### src/rtl/axi_4_slave_burst_datapath_pkg.sv
// rtl/axi_4_slave_burst_datapath_pkg.sv - shared burst types, responses and FSM states
package axi_4_slave_burst_datapath_pkg;

    typedef enum logic [1:0] {
        BURST_FIXED = 2'b00,
        BURST_INCR  = 2'b01,
        BURST_WRAP  = 2'b10
    } axi_4_burst_e;

    localparam logic [1:0] AXI_RESP_OKAY   = 2'b00;
    localparam logic [1:0] AXI_RESP_SLVERR = 2'b10;

    typedef enum logic [2:0] {
        DP_IDLE,
        DP_RD_REQ,
        DP_RD_HOLD,
        DP_WR_ARM,
        DP_WR_REQ,
        DP_WR_HOLD
    } axi_4_dp_states_e;

    // WRAP bursts are only legal for 2, 4, 8 or 16 beats
    function automatic logic wrap_len_bad(input logic [1:0] burst, input logic [7:0] len);
        return (burst == BURST_WRAP) &&
               !(len == 8'd1 || len == 8'd3 || len == 8'd7 || len == 8'd15);
    endfunction

endpackage

### src/rtl/axi_4_slave_burst_datapath_addr_gen.sv
// rtl/axi_4_slave_burst_datapath_addr_gen.sv - combinational next beat address for FIXED/INCR/WRAP
module axi_4_slave_burst_datapath_addr_gen
    import axi_4_slave_burst_datapath_pkg::*;
#(
    parameter int ADDR_W = 32
) (
    input  logic [ADDR_W-1:0] addr,
    input  logic [2:0]        size,
    input  logic [7:0]        len,
    input  logic [1:0]        burst,
    output logic [ADDR_W-1:0] next_addr,
    output logic              wrap_err
);

    logic [ADDR_W-1:0] bytes;
    logic [ADDR_W-1:0] incr;
    logic [ADDR_W-1:0] mask;

    always_comb begin
        bytes     = ADDR_W'(1) << size;
        incr      = addr + bytes;
        mask      = ((ADDR_W'(len) + ADDR_W'(1)) * bytes) - ADDR_W'(1);
        wrap_err  = wrap_len_bad(burst, len);
        next_addr = incr;
        if (burst == BURST_FIXED) begin
            next_addr = addr;
        end else if (burst == BURST_WRAP && !wrap_err) begin
            next_addr = (addr & ~mask) | (incr & mask);
        end
    end

endmodule

### src/rtl/axi_4_slave_burst_datapath.sv
// rtl/axi_4_slave_burst_datapath.sv - AXI4 slave burst datapath: beat addressing and memory handshake
module axi_4_slave_burst_datapath
    import axi_4_slave_burst_datapath_pkg::*;
#(
    parameter int ADDR_W    = 32,
    parameter int DATA_W    = 32,
    parameter int MEM_BYTES = 4096
) (
    input  logic                clk,
    input  logic                reset,
    input  logic                m_arvalid,
    input  logic                s_arready,
    input  logic [ADDR_W-1:0]   m_araddr,
    input  logic [7:0]          m_arlen,
    input  logic [2:0]          m_arsize,
    input  logic [1:0]          m_arburst,
    input  logic                m_awvalid,
    input  logic                s_awready,
    input  logic [ADDR_W-1:0]   m_awaddr,
    input  logic [7:0]          m_awlen,
    input  logic [2:0]          m_awsize,
    input  logic [1:0]          m_awburst,
    input  logic [DATA_W-1:0]   m_wdata,
    input  logic [DATA_W/8-1:0] m_wstrb,
    input  logic                m_wlast,
    input  logic                m_rready,
    input  logic                m_bready,
    input  logic                incre_counter,
    input  logic                store_data,
    output logic                data_fetched,
    output logic                s_rlast,
    output logic [DATA_W-1:0]   s_rdata,
    output logic [1:0]          s_rresp,
    output logic                data_stored,
    output logic                wlast_done,
    output logic [1:0]          s_bresp,
    output logic                mem_req,
    output logic                mem_we,
    output logic [ADDR_W-1:0]   mem_addr,
    output logic [DATA_W-1:0]   mem_wdata,
    output logic [DATA_W/8-1:0] mem_wstrb,
    input  logic [DATA_W-1:0]   mem_rdata,
    input  logic                mem_ack
);

    localparam int STRB_W   = DATA_W / 8;
    localparam int SIZE_MAX = $clog2(STRB_W);

    axi_4_dp_states_e  state, next_state;
    logic [ADDR_W-1:0] addr_q, next_addr;
    logic [7:0]        len_q, beat_cnt;
    logic [2:0]        size_q;
    logic [1:0]        burst_q;
    logic              err_q, wrap_err, oor, beat_err, last_beat, ar_hs, aw_hs;

    assign ar_hs     = m_arvalid & s_arready;
    assign aw_hs     = m_awvalid & s_awready;
    assign oor       = addr_q >= ADDR_W'(MEM_BYTES);
    assign beat_err  = err_q | wrap_err | oor;
    assign last_beat = (beat_cnt == len_q);

    axi_4_slave_burst_datapath_addr_gen #(.ADDR_W(ADDR_W)) u_addr_gen (
        .addr      (addr_q),
        .size      (size_q),
        .len       (len_q),
        .burst     (burst_q),
        .next_addr (next_addr),
        .wrap_err  (wrap_err)
    );

    always_ff @(posedge clk) begin
        if (reset) state <= DP_IDLE;
        else       state <= next_state;
    end

    always_comb begin
        next_state = state;
        case (state)
            DP_IDLE:    if (ar_hs) next_state = DP_RD_REQ;
                        else if (aw_hs) next_state = DP_WR_ARM;
            DP_RD_REQ:  if (oor || mem_ack) next_state = DP_RD_HOLD;
            DP_RD_HOLD: if (incre_counter && !s_rlast) next_state = DP_RD_REQ;
                        else if (s_rlast && m_rready) next_state = DP_IDLE;
            DP_WR_ARM:  if (store_data) next_state = DP_WR_REQ;
            DP_WR_REQ:  if (oor || mem_ack) next_state = DP_WR_HOLD;
            DP_WR_HOLD: if (incre_counter && !wlast_done) next_state = DP_WR_ARM;
                        else if (wlast_done && m_bready) next_state = DP_IDLE;
            default:    next_state = DP_IDLE;
        endcase
    end

    // Out-of-range beats never reach memory; they complete locally with SLVERR
    always_comb begin
        mem_req  = !oor && (state == DP_RD_REQ || state == DP_WR_REQ);
        mem_we   = !oor && (state == DP_WR_REQ);
        mem_addr = mem_req ? (addr_q & ~ADDR_W'(STRB_W - 1)) : '0;
    end

    always_ff @(posedge clk) begin
        if (reset) begin
            addr_q       <= '0;
            len_q        <= '0;
            size_q       <= '0;
            burst_q      <= '0;
            beat_cnt     <= '0;
            err_q        <= 1'b0;
            data_fetched <= 1'b0;
            s_rlast      <= 1'b0;
            s_rdata      <= '0;
            s_rresp      <= AXI_RESP_OKAY;
            data_stored  <= 1'b0;
            wlast_done   <= 1'b0;
            s_bresp      <= AXI_RESP_OKAY;
            mem_wdata    <= '0;
            mem_wstrb    <= '0;
        end else begin
            case (state)
                DP_IDLE: begin
                    if (ar_hs) begin
                        addr_q   <= m_araddr;
                        len_q    <= m_arlen;
                        size_q   <= m_arsize;
                        burst_q  <= m_arburst;
                        beat_cnt <= '0;
                        err_q    <= m_arsize > 3'(SIZE_MAX);
                    end else if (aw_hs) begin
                        addr_q   <= m_awaddr;
                        len_q    <= m_awlen;
                        size_q   <= m_awsize;
                        burst_q  <= m_awburst;
                        beat_cnt <= '0;
                        err_q    <= m_awsize > 3'(SIZE_MAX);
                        s_bresp  <= AXI_RESP_OKAY;
                    end
                end
                DP_RD_REQ: begin
                    if (oor || mem_ack) begin
                        data_fetched <= 1'b1;
                        s_rlast      <= last_beat;
                        s_rdata      <= oor ? '0 : mem_rdata;
                        s_rresp      <= beat_err ? AXI_RESP_SLVERR : AXI_RESP_OKAY;
                        err_q        <= beat_err;
                    end
                end
                DP_RD_HOLD: begin
                    if (incre_counter && !s_rlast) begin
                        data_fetched <= 1'b0;
                        addr_q       <= next_addr;
                        beat_cnt     <= beat_cnt + 8'd1;
                    end else if (s_rlast && m_rready) begin
                        data_fetched <= 1'b0;
                        s_rlast      <= 1'b0;
                    end
                end
                DP_WR_ARM: begin
                    if (store_data) begin
                        mem_wdata <= m_wdata;
                        mem_wstrb <= m_wstrb;
                        if (m_wlast != last_beat) err_q <= 1'b1;
                    end
                end
                DP_WR_REQ: begin
                    if (oor || mem_ack) begin
                        data_stored <= 1'b1;
                        wlast_done  <= last_beat;
                        s_bresp     <= beat_err ? AXI_RESP_SLVERR : AXI_RESP_OKAY;
                        err_q       <= beat_err;
                    end
                end
                DP_WR_HOLD: begin
                    if (incre_counter && !wlast_done) begin
                        data_stored <= 1'b0;
                        addr_q      <= next_addr;
                        beat_cnt    <= beat_cnt + 8'd1;
                    end else if (wlast_done && m_bready) begin
                        data_stored <= 1'b0;
                        wlast_done  <= 1'b0;
                        s_bresp     <= AXI_RESP_OKAY;
                    end
                end
                default: ;
            endcase
        end
    end

endmodule

### config.mk
export PLATFORM = asap7
export DESIGN_NAME = axi_4_slave_burst_datapath
export DESIGN_NICKNAME = d
export VERILOG_FILES = /design/src/rtl/axi_4_slave_burst_datapath_pkg.sv /design/src/rtl/axi_4_slave_burst_datapath_addr_gen.sv /design/src/rtl/axi_4_slave_burst_datapath.sv
export SDC_FILE = /design/constraint.sdc
export NUM_CORES = 1
export LEC_CHECK = 0
export BUFFER_PORTS_ARGS = -buffer_cell BUFx4_ASAP7_75t_R
export CORE_MARGIN = 3
export CORE_UTILIZATION = 50
export CORNER = TC
export CTS_CLUSTER_SIZE = 10
export DETAILED_ROUTE_END_ITERATION = 10
export PLACE_DENSITY_LB_ADDON = 0.2
export SYNTH_ARGS = -nofsm -noshare
export SYNTH_HDL_FRONTEND = slang
export SYNTH_SLANG_ARGS = --single-unit
### constraint.sdc
# times in ps, capacitances in fF
create_clock -name clk -period 2110 [get_ports clk]
set_input_delay 105.5 -clock clk [delete_from_list [all_inputs] [get_ports clk]]
set_output_delay 105.5 -clock clk [all_outputs]
set_load 1 [all_outputs]
==> impl_metrics.tcl, run 1 <==
set metrics [dict create \
    synth_top_cells_by_area "DFFHQNx1 (27%), AND3x1 (7.3%), AO21x1 (6.9%)" \
    remaining_drc_errors 0 \
    critPathMaxFanout 19 \
    cp.arrival_ps 970 \
    wl_mm 4.137 \
    die_w_microns 22.87 \
    cts_buffers 17 \
    final_layout_size_suffix_gt1_share_pct 39.89 \
    area_growth_pct 20.77 \
    dr_wl_m3_mm 1.691 \
    crit_path_start "size_q[0]$_SDFFE_PP0P_" \
    synthCells 1232 \
    vdd_drop_max_mv 0.9523 \
    drv_slew 0 \
    grt_pass1_wl_mm 6.113 \
    reg2reg_slack_ps 1211 \
    clk_path_buf_depth 2 \
    synth-async-reset-ratio_pct 0 \
    slew_headroom_pct 23.78 \
    avgRoutedWirePerCell_microns 2.659 \
    grt_use_total_pct 9.095 \
    ys.flop_type "DFFHQNx1" \
    seq_area_frac_synth_pct 26.83 \
    reg2reg_depth 17 \
    m4_length_microns 623 \
    m2_length_mm 1.526 \
    dr.pass1.iters 4 \
    final_common_cell "BUFx4" \
    clk_latency_ps 86 \
    synth.distinct_cells 45 \
    hold_path_class "in2reg" \
    start_util_pct 51.31 \
    outcome "finished, final reports clean" \
    overflow 0 \
    hold_viol 0 \
    crit_family "simple AND/OR/NAND/NOR gates" \
    synth_area_per_cell_sq_um 0.1156 \
    grt_pass1_vias 10430 \
    critical_path_depth 17 \
    critPathKind "reg2reg" \
    numPortBuffers 255 \
    maxCapViolations 0 \
    num-nets-final 1597 \
    ys_ff_latch 131 \
    p_per_area_nw_per_um2 2657 \
    cts_tree "built" \
    via_per_inst 7.715 \
    cp-endpoint "addr_q[29]$_SDFFE_PP0P_" \
    post-route-period-util_pct 42.62 \
    drtAntennaViolNets 0 \
    die_area_sq_um 523.2 \
    mostFrequentLayoutCells "BUFx4 (256), DFFHQNx1 (131), INVx1 (123)" \
    hold_buffers 0 \
    rr_endpoint "addr_q[29]$_SDFFE_PP0P_" \
    fp.dieH_microns 22.87 \
    syn-cell-area_sq_um 142.4 \
    worstSetupEndpointType "flip-flop" \
    setup_viol 0 \
    tns_ps 0 \
    cts-root-buf "BUFx4" \
    critPathMaxStageDelay_ps 104 \
    rr_startpoint "size_q[0]$_SDFFE_PP0P_" \
    cts.sinks 131 \
    crit_path_start_kind "flip-flop" \
    clk_pin_slew_ps 18 \
    min_period_ps 899.2 \
    cp_slowest_cell "DFFHQNx1" \
    path_buf_inv 3 \
    htreeDepth 4 \
    max_freq_ghz 1.112 \
    netlist.area_leader.share_pct 26.83 \
    required_ps 2181 \
    placeableCoreArea_sq_um 277.5 \
    ys_warn_count 1 \
    dp_slack_ps 1222 \
    power_leakage_nw 169.0 \
    yosysTopAreaCell "DFFHQNx1" \
    drtIter0Drc 297 \
    fp-row-count 61 \
    pin_count 280 \
    postCtsSetupRepairBufs 0 \
    rsz0062_at_grt "no" \
    antennaDiodeCount 0 \
    fillers 1495 \
    fin_hold_ws_ps 58.48 \
    post-route-util_pct 61.96 \
    gp_congestion 0.5990 \
    ctsResizeCount 0 \
    cp_cell_sequence "INVx1, AND3x1, INVx1, FAx1, FAx1, INVx1, FAx1, OR5x1, OA211x2, OA22x2, OR5x1, OR4x1, OR5x1, OR4x1, XOR2x2, AO32x1, AND2x2" \
    vias 12000 \
    grt_max_degree 74 \
    worst_pin_slew_ps 243.9 \
    power_mw 0.4569 \
    layout_setup_ws_ps 1211 \
    fin_skew_ps 6.723 \
    dp_hpwl_mm 3.236 \
]
-- per-stage QoR --
stage	instances	area [sq um]
after CTS	1556	171.9
after floorplan	1255	143.4
final	1556	171.9
after detailed placement	1524	165.0
after global placement	1524	165.0
after global routing	1556	171.9
-- worst register-to-register path, stage delays in order, from the launching register on --
cell and delay (ps):
DFFHQNx1 104, INVx1 76, AND3x1 82, INVx1 34, FAx1 37, FAx1 26, INVx1 22, FAx1 31
OR5x1 56, OA211x2 41, OA22x2 35, OR5x1 69, OR4x1 66, OR5x1 74, OR4x1 51, XOR2x2 37
AO32x1 23, AND2x2 21
-- cell usage after synthesis (4+ instances only) --
cell,number
OR3x1,47
AND4x1,18
OA211x2,78
AOI221x1,5
AND2x2,60
DFFHQNx1,131
XOR2x2,11
INVx1,124
AOI211x1,11
NOR3x1,4
BUFx2,108
OA21x2,65
OAI21x1,26
AO211x2,6
AND3x1,118
AO22x1,4
AO221x1,10
BUFx3,4
NOR2x1,29
MAJx2,6
OR5x1,9
NAND2x1,108
OR2x2,19
XNOR2x2,22
OR4x1,16
AOI21x1,24
NAND3x1,6
AO32x1,18
AND5x1,4
FAx1,6
AO21x1,112
AOI22x1,6
-- worst min-delay path by stage --
stage | from | endpoint | slack, ps | cells past startpoint
3_3_place_gp | addr_q[3]$_SDFFE_PP0P_ | addr_q[3]$_SDFFE_PP0P_ | 58 | 1
3_5_place_dp | addr_q[2]$_SDFFE_PP0P_ | addr_q[2]$_SDFFE_PP0P_ | 59 | 1
5_1_grt | m_wstrb[0] | mem_wstrb[0]$_SDFFE_PP0P_ | 55 | 2
4_1_cts | m_wstrb[0] | mem_wstrb[0]$_SDFFE_PP0P_ | 56 | 2
2_1_floorplan | addr_q[2]$_SDFFE_PP0P_ | addr_q[2]$_SDFFE_PP0P_ | 56 | 1
6_report | m_wstrb[2] | mem_wstrb[2]$_SDFFE_PP0P_ | 58 | 2
-- cells by family (layout without fill, tap and decap cells) --
| group | count (synthesis) | in the layout | share of synthesized area (%) |
|---|---|---|---|
| compound gates | 374 | 374 | 29.78 |
| xor+xnor | 34 | 34 | 3.840 |
| fa+ha+maj | 12 | 12 | 1.413 |
| buf+inv | 239 | 418 | 9.821 |
| flops | 131 | 131 | 26.83 |
| other cells | 1 | 24 | 0.03072 |
| simple gates | 441 | 441 | 28.28 |
-- layout make-up --
type | instances | area (sq um) | share of cell area (%)
Clock inverter | 12 | 2.479 | 1.442
Tap cell | 122 | 3.558 | 2.069
Timing Repair Buffer | 261 | 26.55 | 15.44
Inverter | 125 | 5.511 | 3.205
Multi-Input combinational cell | 861 | 90.15 | 52.43
Clock buffer | 20 | 4.447 | 2.586
Sequential cell | 131 | 38.20 | 22.22
Tie cell | 24 | 1.050 | 0.6105
-- flip-flops by register name (all words and copies together), names as in the netlist --
signal        flops
data_stored       1
size_q            3
s_bresp           1
mem_wstrb         4
s_rresp           1
s_rlast           1
state             3
len_q             8
data_fetched      1
beat_cnt          8
s_rdata          32
burst_q           2
addr_q           32
err_q             1
mem_wdata        32
wlast_done        1
-- power breakdown --
| part | internal [mW] | switching, mW | total, mW |
|---|---|---|---|
| sequential | 0.101 | 0.0221 | 0.123 |
| clock | 0.0488 | 0.0385 | 0.0874 |
| combinational | 0.118 | 0.128 | 0.246 |
-- layer usage --
metal | vias up | global-route usage (%) | share of wire [%]
M1 | 4654 | - | -
M3 | 916 | 15.46 | 41
M7 | - | 0 | 0
M2 | 6253 | 20.58 | 37
M6 | 0 | 0.01138 | 0.024
M5 | 4 | 4.204 | 7.1
M4 | 177 | 4.681 | 15
Power figures use the tool's default switching activity.
==> run 2, diff against run 1 <==
Clock period 2110 ps to 905 ps, I/O delays scaled along.
==> impl_metrics.tcl, run 2 (synthesis results as in run 1) <==
set metrics [dict create \
    post-route-util_pct 63.78 \
    cp_slowest_cell "OR5x1" \
    pin_count 280 \
    cts_tree "built" \
    path_buf_inv 4 \
    finish.instance_area_sq_um 177.0 \
    outcome "finished, final reports clean" \
    max_freq_ghz 1.268 \
    power_leakage_nw 173.5 \
    remaining_drc_errors 0 \
    critPathMaxStageDelay_ps 72 \
    crit_family "simple AND/OR/NAND/NOR gates" \
    rsz0062_at_grt "no" \
    ctsResizeCount 0 \
    place_inst 1529 \
    hold_path_class "in2reg" \
    setup_viol 0 \
    grt_pass1_wl_mm 6.185 \
    layoutNonFillerInstCount 1623 \
    maxCapViolations 0 \
    min_from "mem_rdata[9]" \
    tns_ps 0 \
    dp_hpwl_mm 3.262 \
    p_per_area_nw_per_um2 6005 \
    vias 12240 \
    grt_use_total_pct 9.188 \
    fin_skew_ps 7.158 \
    cp_cell_sequence "INVx1, AND3x1, BUFx3, INVx1, FAx1, FAx1, INVx1, FAx1, OR5x1, OA211x2, OA22x2, OR5x1, OR4x1, OR5x1, OR4x1, XOR2x2, AO32x1, AND2x2" \
    htreeDepth 4 \
    placed_area_sq_um 165.5 \
    drtAntennaViolNets 0 \
    wl_mm 4.183 \
    worst_pin_slew_ps 243.9 \
    fp-row-count 61 \
    crit_path_start "size_q[0]$_SDFFE_PP0P_" \
    drtIter0Drc 232 \
    overflow 0 \
    crit_path_start_kind "flip-flop" \
    top_regs "addr_q x32, mem_wdata x32, s_rdata x32" \
    final_common_cell "BUFx4" \
    postCtsSetupRepairBufs 0 \
    dr.pass1.iters 4 \
    min_period_ps 788.8 \
    post-route-period-util_pct 87.15 \
    cts-root-buf "BUFx4" \
    mostFrequentLayoutCells "BUFx4 (256), DFFHQNx1 (131), INVx1 (123)" \
    placeableCoreArea_sq_um 277.5 \
    cts_buffers 17 \
    critPathMaxFanout 13 \
    start_util_pct 51.31 \
    clk_latency_ps 86 \
    antennaDiodeCount 0 \
    avgRoutedWirePerCell_microns 2.577 \
    final_layout_size_suffix_gt1_share_pct 42.57 \
    clk_path_buf_depth 2 \
    grt_max_degree 74 \
    via_per_inst 7.543 \
    clk_pin_slew_ps 19 \
    fp.dieH_microns 22.87 \
    numPortBuffers 255 \
    area_growth_pct 24.31 \
    worstSetupEndpointType "flip-flop" \
    cp.arrival_ps 859 \
    required_ps 975 \
    die_w_microns 22.87 \
    cts.sinks 131 \
    critPathKind "reg2reg" \
    rr_startpoint "size_q[0]$_SDFFE_PP0P_" \
    die_area_sq_um 523.2 \
    gp_congestion 0.6074 \
    slew_headroom_pct 23.77 \
    grt_pass1_vias 10950 \
    vdd_drop_max_mv 2.124 \
    hold_viol 0 \
    num-nets-final 1664 \
    drv_slew 0 \
]
run 2: through the flow:
stage / power, mW / hold slack [ps] / worst slack (ps)
after floorplan: 0.7898 / 56.38 / 131.9
after global placement: 0.8642 / 58.18 / 134.5
after detailed placement: 0.8660 / 58.60 / 126.1
after CTS: 1.061 / 0.2090 / 125.6
after global routing: 1.101 / 0.4301 / 95.10
final: 1.063 / 3.800 / 116.3
run 2: final timing paths:
kind	endpoint	slack [ps]	cells after the start
max	addr_q[29]$_SDFFE_PP0P_	116	18
min	s_rdata[9]$_SDFFE_PP0P_	4	3
max reg2reg	addr_q[29]$_SDFFE_PP0P_	116	18
min reg2reg	addr_q[3]$_SDFFE_PP0P_	58	1
run 2: layer usage:
metal  vias to the layer above  track usage (%)  wire [microns]
M1                        4788                -               -
M2                        6331            19.79            1494
M3                         946            16.06            1749
M4                         174            5.163             643
M5                           4            4.354             295
M6                           0          0.01138               0
M7                           -                0               0
run 2: repair_timing:
action	in CTS	in global routing
hold endpoints to repair	36	26
setup endpoints to repair	0	0
hold buffers	36	26
run 2: power by group:
group,switching (mW),internal [mW]
combinational,0.305,0.279
clock,0.0947,0.101
sequential,0.0476,0.236
total,0.447,0.616
run 2: layout make-up:
class | instances | area [sq um]
clock buffers | 18 | 3.805
clock inverters | 14 | 3.208
fillers | 1495 | 100.5
inverters | 125 | 5.511
multi-input cells | 861 | 90.15
flip-flops and latches | 131 | 38.20
well taps | 122 | 3.558
tie cells | 24 | 1.050
repair buffers | 328 | 31.51
run 2: worst reg2reg max path, stage by stage (launching register included):
cell      delay [ps]
DFFHQNx1          54
INVx1             43
AND3x1            37
BUFx3             31
INVx1             23
FAx1              33
FAx1              27
INVx1             22
FAx1              32
OR5x1             57
OA211x2           41
OA22x2            36
OR5x1             69
OR4x1             65
OR5x1             73
OR4x1             51
XOR2x2            37
AO32x1            23
AND2x2            21
==> run 3, diff against run 2 <==
Settings changed: CTS_CLUSTER_SIZE 10 to 16, SYNTH_HIERARCHICAL from default to 1, SYNTH_MINIMUM_KEEP_SIZE from default to 0.
==> impl_metrics.tcl, run 3 <==
set metrics [dict create \
    min_period_ps 770.2 \
    grt_use_total_pct 9.315 \
    ys_ff_latch 131 \
    synth_area_per_cell_sq_um 0.1172 \
    critPathKind "reg2reg" \
    layout_setup_ws_ps 134.8 \
    reg2reg_slack_ps 135 \
    reg2reg_depth 21 \
    m4_length_microns 673 \
    place_inst 1578 \
    cts-root-buf "BUFx4" \
    vdd_drop_max_mv 2.596 \
    cts.sinks 131 \
    hold_path_depth 3 \
    synthCells 1290 \
    vias 12860 \
    cp.arrival_ps 840 \
    clk_path_buf_depth 2 \
    tns_ps 0 \
    fp.dieH_microns 23.39 \
    start_util_pct 51.27 \
    area_growth_pct 21.33 \
    slew_headroom_pct 19.91 \
    fp-row-count 63 \
    grt_pass1_vias 11430 \
    holdPathEnd "s_rdata[27]$_SDFFE_PP0P_" \
    syn-cell-area_sq_um 151.2 \
    ys.flop_type "DFFHQNx1" \
    worst_pin_slew_ps 256.3 \
    fin_hold_ws_ps 5.714 \
    dr.pass1.iters 4 \
    wl_mm 4.474 \
    yosysMostFrequentCell "INVx1" \
    dp_slack_ps 142.0 \
    p_per_area_nw_per_um2 5932 \
    rr_startpoint "size_q[1]$_SDFFE_PP0P_" \
    remaining_drc_errors 0 \
    die_area_sq_um 547.0 \
    top_regs "addr_q x32, mem_wdata x32, s_rdata x32" \
    min_from "mem_rdata[27]" \
    overflow 0 \
    drv_slew 0 \
    clk_pin_slew_ps 17 \
    placed_area_sq_um 172.6 \
    outcome "finished, final reports clean" \
    synth_common_cells "INVx1 (168), AO21x1 (141), AND3x1 (133)" \
    grt_pass1_wl_mm 6.564 \
    rsz0062_at_grt "no" \
    power_leakage_nw 183.7 \
    drtAntennaViolNets 0 \
    num-nets-final 1700 \
    netlist.area_leader.share_pct 25.27 \
    power_mw 1.088 \
    m2_length_mm 1.617 \
    synth-async-reset-ratio_pct 0 \
    synth_top_cells_by_area "DFFHQNx1 (25%), AO21x1 (8.2%), AND3x1 (7.7%)" \
    clk_latency_ps 86 \
    finish.instance_area_sq_um 183.4 \
    htreeDepth 4 \
    via_per_inst 7.736 \
    final_layout_size_suffix_gt1_share_pct 45.57 \
    hold_path_class "in2reg" \
    avgRoutedWirePerCell_microns 2.692 \
    final_common_cell "BUFx4" \
    die_w_microns 23.39 \
    hold_viol 0 \
    cts_tree "built" \
    mostFrequentLayoutCells "BUFx4 (256), INVx1 (167), AO21x1 (141)" \
    placeableCoreArea_sq_um 294.9 \
    numPortBuffers 255 \
    required_ps 975 \
    ys_warn_count 33 \
    critPathMaxFanout 15 \
    post-route-util_pct 62.21 \
    dp_hpwl_mm 3.404 \
    max_freq_ghz 1.298 \
    fin_skew_ps 6.162 \
    yosysTopAreaCell "DFFHQNx1" \
    maxCapViolations 0 \
    synth.distinct_cells 54 \
    worstSetupEndpointType "flip-flop" \
    seq_area_frac_synth_pct 25.27 \
    ctsResizeCount 0 \
    setup_viol 0 \
    post-route-period-util_pct 85.11 \
    antennaDiodeCount 0 \
    cts_buffers 17 \
    drtIter0Drc 249 \
    layoutNonFillerInstCount 1662 \
    grt_max_degree 73 \
    rr_endpoint "addr_q[24]$_SDFFE_PP0P_" \
    crit_path_start_kind "flip-flop" \
    gp_congestion 0.5843 \
    postCtsSetupRepairBufs 0 \
    pin_count 280 \
    dr_wl_m3_mm 1.941 \
]
-- run 3: cell types whose count changed in the layout (fill, tap and decap cells not counted), moves of 9 or more --
cell and change:
AOI21x1 -11, AND3x1 +15, AND2x2 +50, OA21x2 -18, OAI21x1 -16, AND5x1 +32
OR2x2 -9, OA31x2 +21, NAND2x1 -65, OR3x1 -30, BUFx2 -10, XOR2x2 +21
INVx1 +44, AO21x1 +29
-- run 3: metal layers --
layer  up-vias  part of all wire [%]  global-route usage (%)
M5           6                   5.3                   3.241
M4         152                    15                   5.653
M2        6829                    36                   19.75
M6           0                 0.022                       0
M3         960                    43                   17.03
M7           -                     0                       0
M1        4910                     -                       -
-- run 3: area by class of cell --
class	instances	area, sq um
clock buffers	22	5.234
well taps	126	3.674
inverters	171	7.582
fillers	1549	111.4
flip-flops and latches	131	38.20
clock inverters	10	1.764
tie cells	24	1.050
multi-input cells	865	95.46
repair buffers	313	30.46
-- run 3: cell families after synthesis --
| group | count (synthesis) | share of synthesized area, % |
|---|---|---|
| AO/OA/AOI/OAI | 361 | 27.93 |
| XOR/XNOR | 63 | 6.732 |
| adder cells (fa/ha/maj) | 14 | 1.553 |
| buffers and inverters | 293 | 11.55 |
| flip-flops | 131 | 25.27 |
| other | 1 | 0.02894 |
| AND/OR/NAND/NOR | 427 | 26.93 |
-- run 3: where the power goes --
group	switching (mW)	total, mW	internal [mW]	leakage (nW)
Clock	0.0855	0.216	0.131	9.47
Combinational	0.331	0.616	0.284	145
Sequential	0.0248	0.256	0.231	29.0
-- run 3: how the worst max path moves through the flow --
| stage | from | to | slack [ps] | depth (start not counted) |
|---|---|---|---|---|
| final | size_q[1]$_SDFFE_PP0P_ | addr_q[24]$_SDFFE_PP0P_ | 135 | 21 |
| after global routing | size_q[1]$_SDFFE_PP0P_ | addr_q[24]$_SDFFE_PP0P_ | 112 | 21 |
| after CTS | size_q[1]$_SDFFE_PP0P_ | addr_q[24]$_SDFFE_PP0P_ | 143 | 21 |
| after detailed placement | size_q[1]$_SDFFE_PP0P_ | addr_q[24]$_SDFFE_PP0P_ | 142 | 21 |
| after global placement | size_q[1]$_SDFFE_PP0P_ | addr_q[24]$_SDFFE_PP0P_ | 150 | 21 |
| after floorplan | size_q[2]$_SDFFE_PP0P_ | addr_q[24]$_SDFFE_PP0P_ | 207 | 22 |
-- run 3: what timing repair did --
item | CTS | global route
hold buffers | 37 | 15
setup endpoints to repair | 0 | 0
hold endpoints to repair | 40 | 15
-- run 3: worst max-delay path, stage by stage, from the launching register on --
cell	delay [ps]
DFFHQNx1	51
INVx1	50
NOR2x1	55
AND2x2	43
INVx1	18
FAx1	26
INVx1	18
FAx1	28
INVx1	19
FAx1	33
AO31x2	36
AO31x2	25
MAJx2	27
MAJx2	27
AND3x1	36
AND5x1	60
AND2x2	41
AND3x1	37
AND3x1	29
XOR2x2	23
AND5x1	36
OA31x2	28
